===== src/rtl/sta_pkg.sv =====
// sta_pkg: shared FSM type, default widths and parameter legality checks for the stats RAM reader
package sta_pkg;
   localparam int DEF_ADDR_WIDTH = 4;
   localparam int DEF_DATA_WIDTH = 64;
   typedef enum logic [1:0] {IDLE, SWEEP, DRAIN} state_t;
   // RAM read latency is 1 without the RAM output register and 2 with it
   function automatic bit rd_latency_ok(input int lat);
      return (lat == 1) || (lat == 2);
   endfunction
   // FIFO must be a power of two and hold every word that can be in flight plus one
   function automatic bit fifo_depth_ok(input int depth, input int lat);
      return (depth >= lat + 2) && ((depth & (depth - 1)) == 0);
   endfunction
endpackage


===== src/rtl/sta_rd_fifo.sv =====
// sta_rd_fifo: synchronous FIFO whose head word sits in a registered output stage
// Ports:
//   rd_clk_tb, tb_rst   clock, asynchronous active-high reset
//   push, din           write strobe and word
//   pop                 consume the word on dout (ignored while dout_valid is low)
//   dout, dout_valid    registered head word and its valid flag
//   count, empty, full  occupancy of the storage array (output stage excluded)
module sta_rd_fifo #(
   parameter int WIDTH = 68,
   parameter int DEPTH = 4
) (
   input  logic                     rd_clk_tb,
   input  logic                     tb_rst,
   input  logic                     push,
   input  logic [WIDTH-1:0]         din,
   input  logic                     pop,
   output logic [WIDTH-1:0]         dout,
   output logic                     dout_valid,
   output logic [$clog2(DEPTH):0]   count,
   output logic                     empty,
   output logic                     full
);
   localparam int PW = $clog2(DEPTH);
   logic [WIDTH-1:0] mem [DEPTH];
   logic [PW-1:0]    wr_ptr, rd_ptr;
   logic             ld;
   // refill the output stage whenever it is free or being consumed this cycle
   assign ld    = (count != '0) && (!dout_valid || pop);
   assign empty = (count == '0);
   assign full  = (count == ($clog2(DEPTH)+1)'(DEPTH));
   always_ff @(posedge rd_clk_tb) begin
      if (push) mem[wr_ptr] <= din;
   end
   always_ff @(posedge rd_clk_tb or posedge tb_rst) begin
      if (tb_rst) begin
         wr_ptr     <= '0;
         rd_ptr     <= '0;
         count      <= '0;
         dout       <= '0;
         dout_valid <= 1'b0;
      end else begin
         wr_ptr     <= push ? wr_ptr + 1'b1 : wr_ptr;
         rd_ptr     <= ld ? rd_ptr + 1'b1 : rd_ptr;
         dout       <= ld ? mem[rd_ptr] : dout;
         dout_valid <= ld ? 1'b1 : pop ? 1'b0 : dout_valid;
         count      <= count + {{PW{1'b0}}, push} - {{PW{1'b0}}, ld};
      end
   end
endmodule


===== src/rtl/sta_ram_reader.sv =====
// sta_ram_reader: sweeps the stats RAM once per start and streams every word with index, last flag and XOR checksum
// Ports:
//   rd_clk_tb, tb_rst                       read-domain clock, asynchronous active-high reset
//   start, busy, done                       sweep request, sweep in progress, end-of-sweep pulse
//   checksum                                XOR of all words of the last completed sweep
//   ram_rd_addr, ram_rd_data                RAM read port (address registered here)
//   m_data, m_index, m_valid, m_ready, m_last  output stream
module sta_ram_reader
   import sta_pkg::*;
#(
   parameter int ADDR_WIDTH = DEF_ADDR_WIDTH,
   parameter int DATA_WIDTH = DEF_DATA_WIDTH,
   parameter int RD_LATENCY = 1,
   parameter int FIFO_DEPTH = 4
) (
   input  logic                  rd_clk_tb,
   input  logic                  tb_rst,
   input  logic                  start,
   output logic                  busy,
   output logic                  done,
   output logic [DATA_WIDTH-1:0] checksum,
   output logic [ADDR_WIDTH-1:0] ram_rd_addr,
   input  logic [DATA_WIDTH-1:0] ram_rd_data,
   output logic [DATA_WIDTH-1:0] m_data,
   output logic [ADDR_WIDTH-1:0] m_index,
   output logic                  m_valid,
   input  logic                  m_ready,
   output logic                  m_last
);
   localparam int FW = ADDR_WIDTH + DATA_WIDTH;
   localparam int CW = $clog2(FIFO_DEPTH) + 1;
   localparam logic [ADDR_WIDTH-1:0] LAST_ADDR = '1;
   if (!rd_latency_ok(RD_LATENCY)) begin : g_bad_latency
      $error("sta_ram_reader: RD_LATENCY must be 1 or 2");
   end
   if (!fifo_depth_ok(FIFO_DEPTH, RD_LATENCY)) begin : g_bad_depth
      $error("sta_ram_reader: FIFO_DEPTH must be a power of two >= RD_LATENCY+2");
   end
   state_t                              state, state_nxt;
   logic [ADDR_WIDTH:0]                 cnt;
   logic [ADDR_WIDTH-1:0]               beat;
   logic [RD_LATENCY:0]                 sr_v;
   logic [RD_LATENCY:0][ADDR_WIDTH-1:0] sr_tag;
   logic [DATA_WIDTH-1:0]               acc;
   logic [CW-1:0]                       fifo_count;
   logic [FW-1:0]                       fifo_dout;
   logic                                fifo_full, fifo_empty_unused;
   logic                                go, issue, hs, credit, done_nxt;
   // a start coinciding with done belongs to the finishing sweep and is dropped
   assign go       = (state == IDLE) && start && !done;
   assign hs       = m_valid && m_ready;
   // every in-flight read already owns a FIFO slot, so captures can never overflow
   assign credit   = ($countones(sr_v) + int'(fifo_count)) < FIFO_DEPTH;
   assign busy     = (state != IDLE);
   assign {m_index, m_data} = fifo_dout;
   assign m_last   = m_valid && (m_index == LAST_ADDR);
   always_ff @(posedge rd_clk_tb or posedge tb_rst) begin
      if (tb_rst) state <= IDLE;
      else        state <= state_nxt;
   end
   always_comb begin
      state_nxt = state;
      issue     = 1'b0;
      done_nxt  = 1'b0;
      case (state)
         IDLE:  state_nxt = go ? SWEEP : IDLE;
         SWEEP: begin
            issue = credit && !fifo_full && !cnt[ADDR_WIDTH];
            if (issue && cnt[ADDR_WIDTH-1:0] == LAST_ADDR) state_nxt = DRAIN;
         end
         DRAIN: begin
            done_nxt = hs && (beat == LAST_ADDR);
            if (done_nxt) state_nxt = IDLE;
         end
         default: state_nxt = IDLE;
      endcase
   end
   // the tag pipeline mirrors the RAM latency: a tag leaving the last stage
   // lines up with that address's word on ram_rd_data
   always_ff @(posedge rd_clk_tb or posedge tb_rst) begin
      if (tb_rst) begin
         cnt         <= '0;
         beat        <= '0;
         ram_rd_addr <= '0;
         sr_v        <= '0;
         sr_tag      <= '0;
         acc         <= '0;
         checksum    <= '0;
         done        <= 1'b0;
      end else begin
         done        <= done_nxt;
         sr_v        <= {sr_v[RD_LATENCY-1:0], issue};
         sr_tag      <= {sr_tag[RD_LATENCY-1:0], cnt[ADDR_WIDTH-1:0]};
         cnt         <= go ? '0 : issue ? cnt + 1'b1 : cnt;
         ram_rd_addr <= issue ? cnt[ADDR_WIDTH-1:0] : ram_rd_addr;
         beat        <= go ? '0 : hs ? beat + 1'b1 : beat;
         acc         <= go ? '0 : hs ? acc ^ m_data : acc;
         checksum    <= done_nxt ? acc ^ m_data : checksum;
      end
   end
   sta_rd_fifo #(
      .WIDTH (FW),
      .DEPTH (FIFO_DEPTH)
   ) u_fifo (
      .rd_clk_tb  (rd_clk_tb),
      .tb_rst     (tb_rst),
      .push       (sr_v[RD_LATENCY]),
      .din        ({sr_tag[RD_LATENCY], ram_rd_data}),
      .pop        (hs),
      .dout       (fifo_dout),
      .dout_valid (m_valid),
      .count      (fifo_count),
      .empty      (fifo_empty_unused),
      .full       (fifo_full)
   );
endmodule

===== config.mk =====
export PLATFORM = asap7
export DESIGN_NAME = sta_ram_reader
export DESIGN_NICKNAME = d
export VERILOG_FILES = /design/src/rtl/sta_pkg.sv /design/src/rtl/sta_rd_fifo.sv /design/src/rtl/sta_ram_reader.sv
export SDC_FILE = /design/constraint.sdc
export NUM_CORES = 1
export LEC_CHECK = 0
export ABC_AREA = 1
export BUFFER_PORTS_ARGS = -buffer_cell BUFx4_ASAP7_75t_R
export CAP_MARGIN = 20
export CORE_UTILIZATION = 35
export CORNER = BC
export DETAILED_ROUTE_END_ITERATION = 6
export PLACE_DENSITY = 0.56
export SLEW_MARGIN = 20
export SYNTH_ARGS = -nofsm -noshare
export SYNTH_HDL_FRONTEND = slang
export SYNTH_SLANG_ARGS = --single-unit

===== constraint.sdc =====
# times in ps, capacitances in fF
create_clock -name rd_clk_tb -period 554 [get_ports rd_clk_tb]
set_input_delay 83.1 -clock rd_clk_tb [delete_from_list [all_inputs] [get_ports rd_clk_tb]]
set_output_delay 83.1 -clock rd_clk_tb [all_outputs]
set_load 10 [all_outputs]

==> metrics.md, run 1 <==
| Metric | Value |
|---|---|
| Iter 0 DRT Violations | between 300 and 400 |
| Type of the worst setup path | reg -> reg |
| Tightest Pin Transition | roughly 210 ps |
| Hold path startpoint | ram_rd_data[34] |
| Number of synthesized register bits | about 500 |
| Top sig layer | M5 |
| Tmin final | approximately 320 ps |
| Complex-gate fraction of the synthesized area | 0.2369 |
| Register area share after synthesis | 0.4898 |
| GRT Overall Usage | 0.07824 |
| CORE AREA | ~970 sq um |
| Final setup skew | approximately 8.4 ps |
| DR vias/cell | approximately 7 |
| Chip height | around 33 microns |
| Final std cells w/o fill | a little under 3000 |
| M2 WL | ~3400 microns |
| Hold Path Depth | 2 |
| # clock sinks | roughly 500 |
| Hold WS | between 20 and 30 ps |
| Most used DFF post-synth | DFFHQNx1 |
| Total CTS buffers | 26 |
| RR Endpoint | checksum[52] |
| # rows | 115 |
| Number of I/O port buffers | 207 |
| Setup crit start kind | register |
| Synth Cell Area | about 340 sq um |
| DR pass1 iterations | 4 |
| Pre-CTS WS | approximately 240 ps |
| Register clock-pin slew on the reported worst setup and hold paths | around 18 ps |
| Hold crit path type | in -> reg |
| Final hold vios | 0 |
| Initial core utilization | 0.3520 |
| Number of fill cells | between 4000 and 5000 |
| Worst VDD drop | a little under 7000 uV |
| Reg2Reg Setup Slack | between 200 and 250 ps |
| DRC Markers | 0 |
| Pin count of the biggest net entering global routing | about 120 |
| Async S/R FF share, synth | 0.4582 |
| First-pass GRT wire length | between 10000 and 15000 microns |
| Syn-to-layout area delta | 11.65% |
| Syn avg cell area | 0.1453 sq um |
| GP Congestion | between 0.5 and 0.6 |
| CTS tree | built |
| Most common cell after layout, fill and taps aside | NAND2x1 |
| Crit Reg-Reg Startpoint | state[0] |
| CTS root buf | BUFx8 |
| Post_cts resized | 0 |
| Clock Path Buffers | 3 |
| Worst slew margin | 0.3404 |
| Max cap viols | 0 |
| Die W | 33.17 microns |
| Run status | finished, final reports clean |
| Max Transition Viols Final | 0 |
| Max frequency | 3134 MHz |
| Wire per inst | between 2 and 2.5 microns |
| Wire length on M3 | around 3100 microns |
| Setup tns final | 0 ps |
| CTS Hold Buffers Added | 0 |
| H-Tree Depth | 1 |
| Antenna-violating nets left | 0 |
| PwrDens | between 20000 and 25000 nW/um^2 |
| Hold EP | u_fifo.mem[1][34] |
| I/O pin total | 208 |
| Arrival time worst endpoint | 374 ps |
| Register-to-Register Path Depth | 6 |
| Post-Route Utilization | 0.3930 |
| CP max FO | 34 |
| Period utilization | 0.5760 |
| Xor/xnor share of the synthesized area | 0.03397 |
| Total die area | approximately 1100 sq um |
| Grt ovf | 0 |
| Fraction of layout cells with a size suffix above 1 | 0.2666 |
| Yosys cell types | 32 |
| Inst Count DP | just under 3000 |
| CP endpoint kind | register |
| Adder-cell area share of the yosys netlist | 0.0006004 |
| Commonest cells after routing, fill and taps aside | NAND2x1 (292), DFFHQNx1 (272), OA21x2 (269) |
| Routed via count | about 21000 |
| Vias in the first global route | 19390 |
| YS warnings | 1 |
| Nets@finish | approximately 2700 |
| # setup viols final | 0 |
| Antenna cells | 0 |
| M4 wire len | about 480 microns |
| Simple-Gate Fraction of Synth Area | 0.1604 |
| Worst path required time | between 600 and 700 ps |
| WL final | 7213 microns |
| LEAKAGE | 209.7 nW |
| Gate Count Post-Synth | between 2000 and 2500 |
| Dpl hpwl | approximately 4800 microns |
| Post-CTS setup buffer count | 0 |
| Largest family of logic cells by synthesized area | compound AO/OA/AOI/OAI gates |
| Clock Latency Late Sink | ~76 ps |
| Final WS setup | between 200 and 250 ps |
| Unrepaired setup endpoints after global routing | false |
## cells by family after synthesis
logic type | after synthesis
AOI/OAI and AO/OA | 766
xor gates and xnor gates | 72
adders and majority gates | 1
buffers and inverters | 434
DFF | 502
other | 1
and+or+nand+nor | 564
## worst max path at each step
stage	from	endpoint	slack [ps]
floorplan	tb_rst	acc[0]	34
global placement	start	acc[40]	243
detailed placement	start	acc[48]	239
CTS	state[0]	checksum[52]	249
global route	state[0]	checksum[45]	227
finish	state[0]	checksum[52]	235
## stage by stage
step,area [sq um],power [W]
finish,379.6,0.007791
global route,379.6,0.008065
CTS,378.9,0.007822
detailed placement,368.4,0.006852
global placement,368.4,0.006813
floorplan,350.0,0.006334
## cells in the mapped netlist (2+ instances only)
master	count	area, sq um
AND2x2	74	6.474
AND3x1	66	5.774
AO21x1	224	19.60
AOI211x1	28	4.899
AOI21x1	120	14.00
BUFx12f	6	1.575
BUFx2	86	6.269
BUFx3	51	4.461
BUFx4	2	0.2041
BUFx4f	3	0.3499
BUFx5	2	0.2333
BUFx6f	9	1.312
DFFASRHQNx1	230	87.19
DFFHQNx1	272	79.32
INVx1	267	11.68
INVx2	5	0.2916
INVx3	3	0.2187
NAND2x1	292	25.54
NAND2x2	5	0.7290
NAND3x1	66	10.59
NOR2x1	55	4.811
OA21x2	269	27.45
OAI21x1	125	14.58
OR3x1	2	0.1750
XOR2x2	71	11.39
## worst max-delay path, cell delays in order (launching register included)
cell	delay, ps
DFFASRHQNx1	46
INVx2	13
NOR2x2	59
NAND2x1	33
INVx2	58
BUFx6f	38
OAI21x1	18
## state kept, by name, summed over array words and instances (netlist names), 3 cells and up
| register | cells |
|---|---|
| acc | 64 |
| beat | 4 |
| checksum | 64 |
| cnt | 5 |
| ram_rd_addr | 4 |
| sr_tag | 8 |
| u_fifo.count | 3 |
| u_fifo.dout | 68 |
| u_fifo.mem | 272 |
## layer usage
| layer | up-vias | global-route usage |
|---|---|---|
| M1 | 7970 | - |
| M2 | 11830 | 0.2094 |
| M3 | 850 | 0.1423 |
| M4 | 149 | 0.01726 |
| M5 | 0 | 0.01636 |
| M6 | 0 | 0 |
| M7 | - | 0 |
## power by group
| part | switching (W) | internal [W] | total, W |
|---|---|---|---|
| clock | 0.000485 | 0.000497 | 0.000982 |
| sequential | 0.000565 | 0.00242 | 0.00298 |
| combinational | 0.00198 | 0.00184 | 0.00383 |
## area by class of cell
class / instances / area (sq um) / share of cell area
repair buffers: 235 / 24.80 / 0.06534
multi-input cells: 1403 / 147.0 / 0.3873
tie cells: 230 / 10.06 / 0.02650
well taps: 288 / 8.398 / 0.02212
clock buffers: 39 / 9.739 / 0.02566
inverters: 275 / 12.22 / 0.03219
clock inverters: 9 / 0.8311 / 0.002189
flip-flops and latches: 502 / 166.5 / 0.4387
Note: power is estimated with default switching activity, not from simulation.
==> inputs of run 2 (changes only) <==
- clock period: 554 -> 330 ps (I/O delays scaled with it)
==> metrics.md, run 2 (synthesis results as in run 1) <==
| Metric | Value |
|---|---|
| RR Endpoint | checksum[52] |
| DR pass1 iterations | 4 (unchanged) |
| CP max-delay cell | DFFASRHQNx1 |
| Biggest regs | u_fifo.mem (272), u_fifo.dout (68) |
| Bufs and invs on worst path | 1 (-2) |
| Worst slew margin | 0.2978 (-0.04258) |
| Max frequency | 3797 MHz (+21%) |
| # setup viols final | 0 (unchanged) |
| Unrepaired setup endpoints after global routing | false |
| CTS tree | built |
| Commonest cells after routing, fill and taps aside | NAND2x1 (292), DFFHQNx1 (272), OA21x2 (269) |
| CP endpoint kind | register |
| Total die area | 1100 sq um (unchanged) |
| CORE AREA | 965.8 sq um (unchanged) |
| Final hold vios | 0 (unchanged) |
| Wire per inst | 2.390 microns (-1.2%) |
| LEAKAGE | 216.9 nW (+3.4%) |
| Fraction of layout cells with a size suffix above 1 | 0.2916 (+0.02499) |
| GRT Overall Usage | 0.07873 (+0.0004909) |
| # rows | 115 (unchanged) |
| Pin count of the biggest net entering global routing | 112 (-5.9%) |
| Vias in the first global route | 19580 (+1.0%) |
| Biggest register | u_fifo.mem |
| Tmin final | 263.4 ps (-55.72 ps) |
| Hold WS | 3.008 ps (-22.86 ps) |
| Worst path required time | 395 ps (-214 ps) |
| Number of fill cells | 4670 (+0.80%) |
| Syn-to-layout area delta | 14.17% |
| WL final | 7353 microns (+1.9%) |
| CTS root buf | BUFx8 |
| Die W | 33.17 microns (unchanged) |
| PwrDens | 34160 nW/um^2 (+66%) |
| Iter 0 DRT Violations | 347 (-4.1%) |
| Hold crit path type | in -> async |
| Register clock-pin slew on the reported worst setup and hold paths | 14 ps (-4 ps) |
| Register-to-Register Path Depth | 6 (unchanged) |
| Reg2Reg Setup Slack | 67 ps (-168 ps) |
| Chip height | 33.17 microns (unchanged) |
| Grt ovf | 0 (unchanged) |
| CP most frequent cell | NAND3x1 |
| CP top delay family | simple AND/OR/NAND/NOR gates |
| Run status | finished, final reports clean |
| Pwr Total | 0.01326 W (+70%) |
| Max FFs per register | 272 (unchanged) |
| Worst VDD drop | 9773 uV (+42%) |
| Antenna cells | 0 (unchanged) |
| Setup crit start kind | register |
| Dpl hpwl | 5024 microns (+4.3%) |
| Number of I/O port buffers | 207 (unchanged) |
| Clock Path Buffers | 3 (unchanged) |
| Max cap viols | 0 (unchanged) |
| Clock Latency Late Sink | 79 ps (+3 ps) |
| Initial core utilization | 0.3520 (unchanged) |
| Max Transition Viols Final | 0 (unchanged) |
| Largest stage delay on the critical path | 53 ps (-6 ps) |
| Arrival time worst endpoint | 329 ps (-45 ps) |
| DR vias/cell | 6.995 (+0.25%) |
| Most common cell after layout, fill and taps aside | NAND2x1 |
| I/O pin total | 208 (unchanged) |
| # clock sinks | 502 (unchanged) |
| GP Congestion | 0.5514 (+1.1%) |
| CP max FO | 65 (+91%) |
| H-Tree Depth | 1 (unchanged) |
| Period utilization | 0.7982 (+0.2222) |
| First-pass GRT wire length | 11260 microns (+1.3%) |
| Crit path from | beat[0] |
| DRC Markers | 0 (unchanged) |
| Crit-path cells | NOR2x1, NAND3x1, NOR2x2, BUFx6f, NAND3x1, OAI21x1 |
| Routed via count | 21520 (+3.4%) |
| Total CTS buffers | 26 (unchanged) |
| Tightest Pin Transition | 224.7 ps (+13.62 ps) |
| Setup tns final | 0 ps (unchanged) |
| Final setup skew | 10.14 ps (+1.745 ps) |
| Type of the worst setup path | reg -> reg |
| Crit Reg-Reg Startpoint | beat[0] |
| Nets@finish | 2838 (+3.5%) |
| Antenna-violating nets left | 0 (unchanged) |
==> run 2: cell count changes in the layout (fill, tap and decap cells not counted), sizes merged <==
cell and change:
BUF +97, INV -2
==> run 2: per-stage QoR <==
| stage | util | setup slack [ps] | instances | area, sq um |
|---|---|---|---|---|
| floorplan | - | 66.59 | 2569 | 350.0 |
| global route | 0.4019 | 63.74 | 3076 | 388.1 |
| CTS | 0.4019 | 76.26 | 3076 | 388.1 |
| finish | 0.4019 | 66.60 | 3076 | 388.1 |
| detailed placement | 0.3843 | 94.97 | 2955 | 371.2 |
| global placement | 0.3843 | 95.80 | 2955 | 371.2 |
==> run 2: cell type report <==
| type | count | area, sq um | area share |
|---|---|---|---|
| sequential | 502 | 166.5 | 0.4290 |
| tap | 288 | 8.398 | 0.02164 |
| clock buffer | 40 | 10.98 | 0.02828 |
| tie | 230 | 10.06 | 0.02592 |
| multi-input combinational | 1403 | 147.0 | 0.3788 |
| timing repair buffer | 331 | 32.35 | 0.08335 |
| clock inverter | 7 | 0.5832 | 0.001503 |
| inverter | 275 | 12.25 | 0.03155 |
==> run 2: worst register-to-register path: stages, from the launching register on <==
cell and delay [ps]:
DFFASRHQNx1 53, NOR2x1 22, NAND3x1 18, NOR2x2 12, BUFx6f 33, NAND3x1 106, OAI21x1 12
==> run 2: power by group <==
group / internal, W / total [W] / switching (W)
combinational: 0.00312 / 0.00649 / 0.00337
sequential: 0.00406 / 0.00500 / 0.000939
clock: 0.000954 / 0.00177 / 0.000815
==> run 2: how the worst max path moves through the flow <==
stage / endpoint / depth (start not counted) / slack [ps]
CTS: m_last / 3 / 76
global route: checksum[46] / 6 / 64
floorplan: acc[0] / 1 / 67
finish: checksum[52] / 6 / 67
detailed placement: checksum[46] / 6 / 95
global placement: checksum[45] / 6 / 96
==> run 2: per-layer routing <==
layer  vias up  wire length [microns]  part of all wire  GRT usage
M1        8161                      -                 -          -
M2       12250                   3394              0.46     0.2128
M3         956                   3272              0.44     0.1455
M4         155                    498             0.068    0.01318
M5           0                    188             0.026    0.01550
M6           0                      0                 0          0
M7           -                      0                 0          0
==> run 2: what timing repair did <==
| action | 4_1_cts | 5_1_grt |
|---|---|---|
| endpoints found under the hold margin | 273 | 0 |
| hold buffers | 74 | 0 |
| setup buffers | 0 | 0 |
| gates resized for setup | 0 | 0 |
==> inputs of run 3 (changes only) <==
- PLACE_DENSITY: 0.56 -> 0.58
- clock period: 330 -> 241 ps (I/O delays scaled with it)
==> metrics.md, run 3 (synthesis results as in run 1) <==
| Metric | Value |
|---|---|
| Run status | finished, final reports clean |
| Nets@finish | 2925 (+3.1%) |
| CORE AREA | 965.8 sq um (unchanged) |
| Setup tns final | 0 ps (unchanged) |
| RR Endpoint | checksum[52] |
| Register Area | 166.5 sq um (unchanged) |
| CTS root buf | BUFx8 |
| DR pass1 iterations | 5 (+1) |
| Worst VDD drop | 13000 uV (+33%) |
| Clock Latency Late Sink | 78 ps (about the same) |
| Final hold vios | 0 (unchanged) |
| Chip height | 33.17 microns (unchanged) |
| Tmin final | ~230 ps |
| Worst slew margin | 0.6142 (+0.3164) |
| Antenna cells | 0 (unchanged) |
| Worst path required time | 205 ps (-190 ps) |
| Unrepaired setup endpoints after global routing | false |
| Biggest regs | u_fifo.mem (272), u_fifo.dout (68) |
| Pre-CTS WS | 31.87 ps (-63.11 ps) |
| Max Transition Viols Final | 0 (unchanged) |
| Register-to-Register Path Depth | 7 (+1) |
| Hold EP | u_fifo.mem[1][4] |
| Final setup skew | 10.35 ps (+0.2112 ps) |
| Final WS setup | 8.902 ps (-57.70 ps) |
| Setup crit start kind | register |
| Antenna-violating nets left | 0 (unchanged) |
| Fraction of layout cells with a size suffix above 1 | 0.3133 (+0.02168) |
| Total CTS buffers | 27 (+3.8%) |
| CP max FO | 2 (-97%) |
| Number of fill cells | 4601 (-1.5%) |
| H-Tree Depth | 1 (unchanged) |
| Period utilization | 0.9631 |
| Max frequency | approximately 4300 MHz |
| Grt ovf | 0 (unchanged) |
| GRT Overall Usage | 0.07907 (+0.0003390) |
| Pin count of the biggest net entering global routing | 72 (-36%) |
| Vias in the first global route | 20140 (+2.8%) |
| DRC Markers | 0 (unchanged) |
| Register clock-pin slew on the reported worst setup and hold paths | 15 ps (about the same) |
| Hold path startpoint | ram_rd_data[4] |
| CP endpoint kind | output pin |
| WL final | 7330 microns (-0.31%) |
| LEAKAGE | 223.8 nW (+3.2%) |
| # setup viols final | 0 (unchanged) |
| Footprint of the multi-input gates | 147.0 sq um (unchanged) |
| Final instance area | 396.6 sq um (+2.2%) |
| I/O pin total | 208 (unchanged) |
| Syn-to-layout area delta | 16.66% |
| # clock sinks | 502 (unchanged) |
| GP Congestion | 0.5639 (+2.3%) |
| Crit Reg-Reg Startpoint | beat[1] |
| DR vias/cell | 6.905 (-1.3%) |
| Routed via count | 21850 (+1.5%) |
| Number of I/O port buffers | 207 (unchanged) |
| Total die area | 1100 sq um (unchanged) |
| Max FFs per register | 272 (unchanged) |
| Hold Path Depth | 4 |
| Biggest register | u_fifo.mem |
| Die W | 33.17 microns (unchanged) |
| Max cap viols | 0 (unchanged) |
| Hold crit path type | in -> reg |
| Most common cell after layout, fill and taps aside | NAND2x1 |
| CTS tree | built |
| # rows | 115 (unchanged) |
| Clock Path Buffers | 3 (unchanged) |
| Reg2Reg Setup Slack | 26 ps (-41 ps) |
| Arrival time worst endpoint | 196 ps (-133 ps) |
| Post-DP Area | 374.2 sq um (+0.82%) |
| First-pass GRT wire length | 11350 microns (+0.79%) |
| Initial core utilization | 0.3520 (unchanged) |
| PwrDens | 46080 nW/um^2 (+35%) |
| Iter 0 DRT Violations | 387 (+12%) |
| Wire per inst | 2.317 microns (-3.1%) |
| Commonest cells after routing, fill and taps aside | NAND2x1 (292), DFFHQNx1 (272), OA21x2 (269) |
| Tightest Pin Transition | 123.4 ps (-101.3 ps) |
| Dpl hpwl | 5214 microns (+3.8%) |
| Type of the worst setup path | reg -> out |
run 3: cell types whose count changed in the layout (fill, tap and decap cells not counted), sizes merged:
cell,delta
CKINVDC,+2
INV,+2
BUF,+84
run 3: worst max-delay path, stage by stage (launching register included):
cell	delay, ps
DFFASRHQNx1	47
INVx1	15
AND5x1	35
BUFx4f	22
run 3: layout make-up:
cell class	count	share of cell area
flip-flops and latches	502	0.4198
multi-input cells	1403	0.3707
repair buffers	417	0.1007
inverters	275	0.03088
clock buffers	38	0.02732
tie cells	230	0.02537
well taps	288	0.02118
clock inverters	11	0.004044
run 3: metrics by stage:
| stage | power (W) | instances | utilization | hold slack (ps) |
|---|---|---|---|---|
| final | 0.01828 | 3164 | 0.4106 | 6.415 |
| after floorplan | 0.01453 | 2569 | - | 30.83 |
| after detailed placement | 0.01584 | 2979 | 0.3875 | 31.85 |
| after CTS | 0.01834 | 3163 | 0.4106 | 0.1639 |
| after global placement | 0.01575 | 2979 | 0.3875 | 31.25 |
| after global routing | 0.01888 | 3164 | 0.4106 | 0.3135 |
run 3: worst max-delay path by stage:
stage,from,end,slack (ps),cells past startpoint
after floorplan,u_fifo.dout_valid,u_fifo.count[2],26,8
after global placement,u_fifo.count[1],u_fifo.count[2],31,8
after detailed placement,u_fifo.count[1],u_fifo.count[2],32,8
after CTS,u_fifo.dout[64],m_last,4,3
after global routing,u_fifo.dout[64],m_last,0.5,3
final,u_fifo.dout[64],m_last,9,3
run 3: metal layers:
layer	track usage	routed length (microns)	vias to the layer above
M5	0.01388	178	0
M2	0.2075	3291	12380
M1	-	-	8336
M6	0	0	0
M7	0	0	-
M4	0.01225	470	160
M3	0.1532	3390	970
run 3: repair_timing:
item	4_1_cts	5_1_grt
setup buffers	0	0
hold buffers	135	1
endpoints found under the setup margin	1	0
hold endpoints to repair	291	1
gates resized for setup	1	0
run 3: where the power goes:
group	leakage [nW]	switching, W	internal (W)
registers	67.2	0.00126	0.00556
logic	145	0.00467	0.00431
clock network	11.7	0.00117	0.00131
total	224	0.00710	0.0112
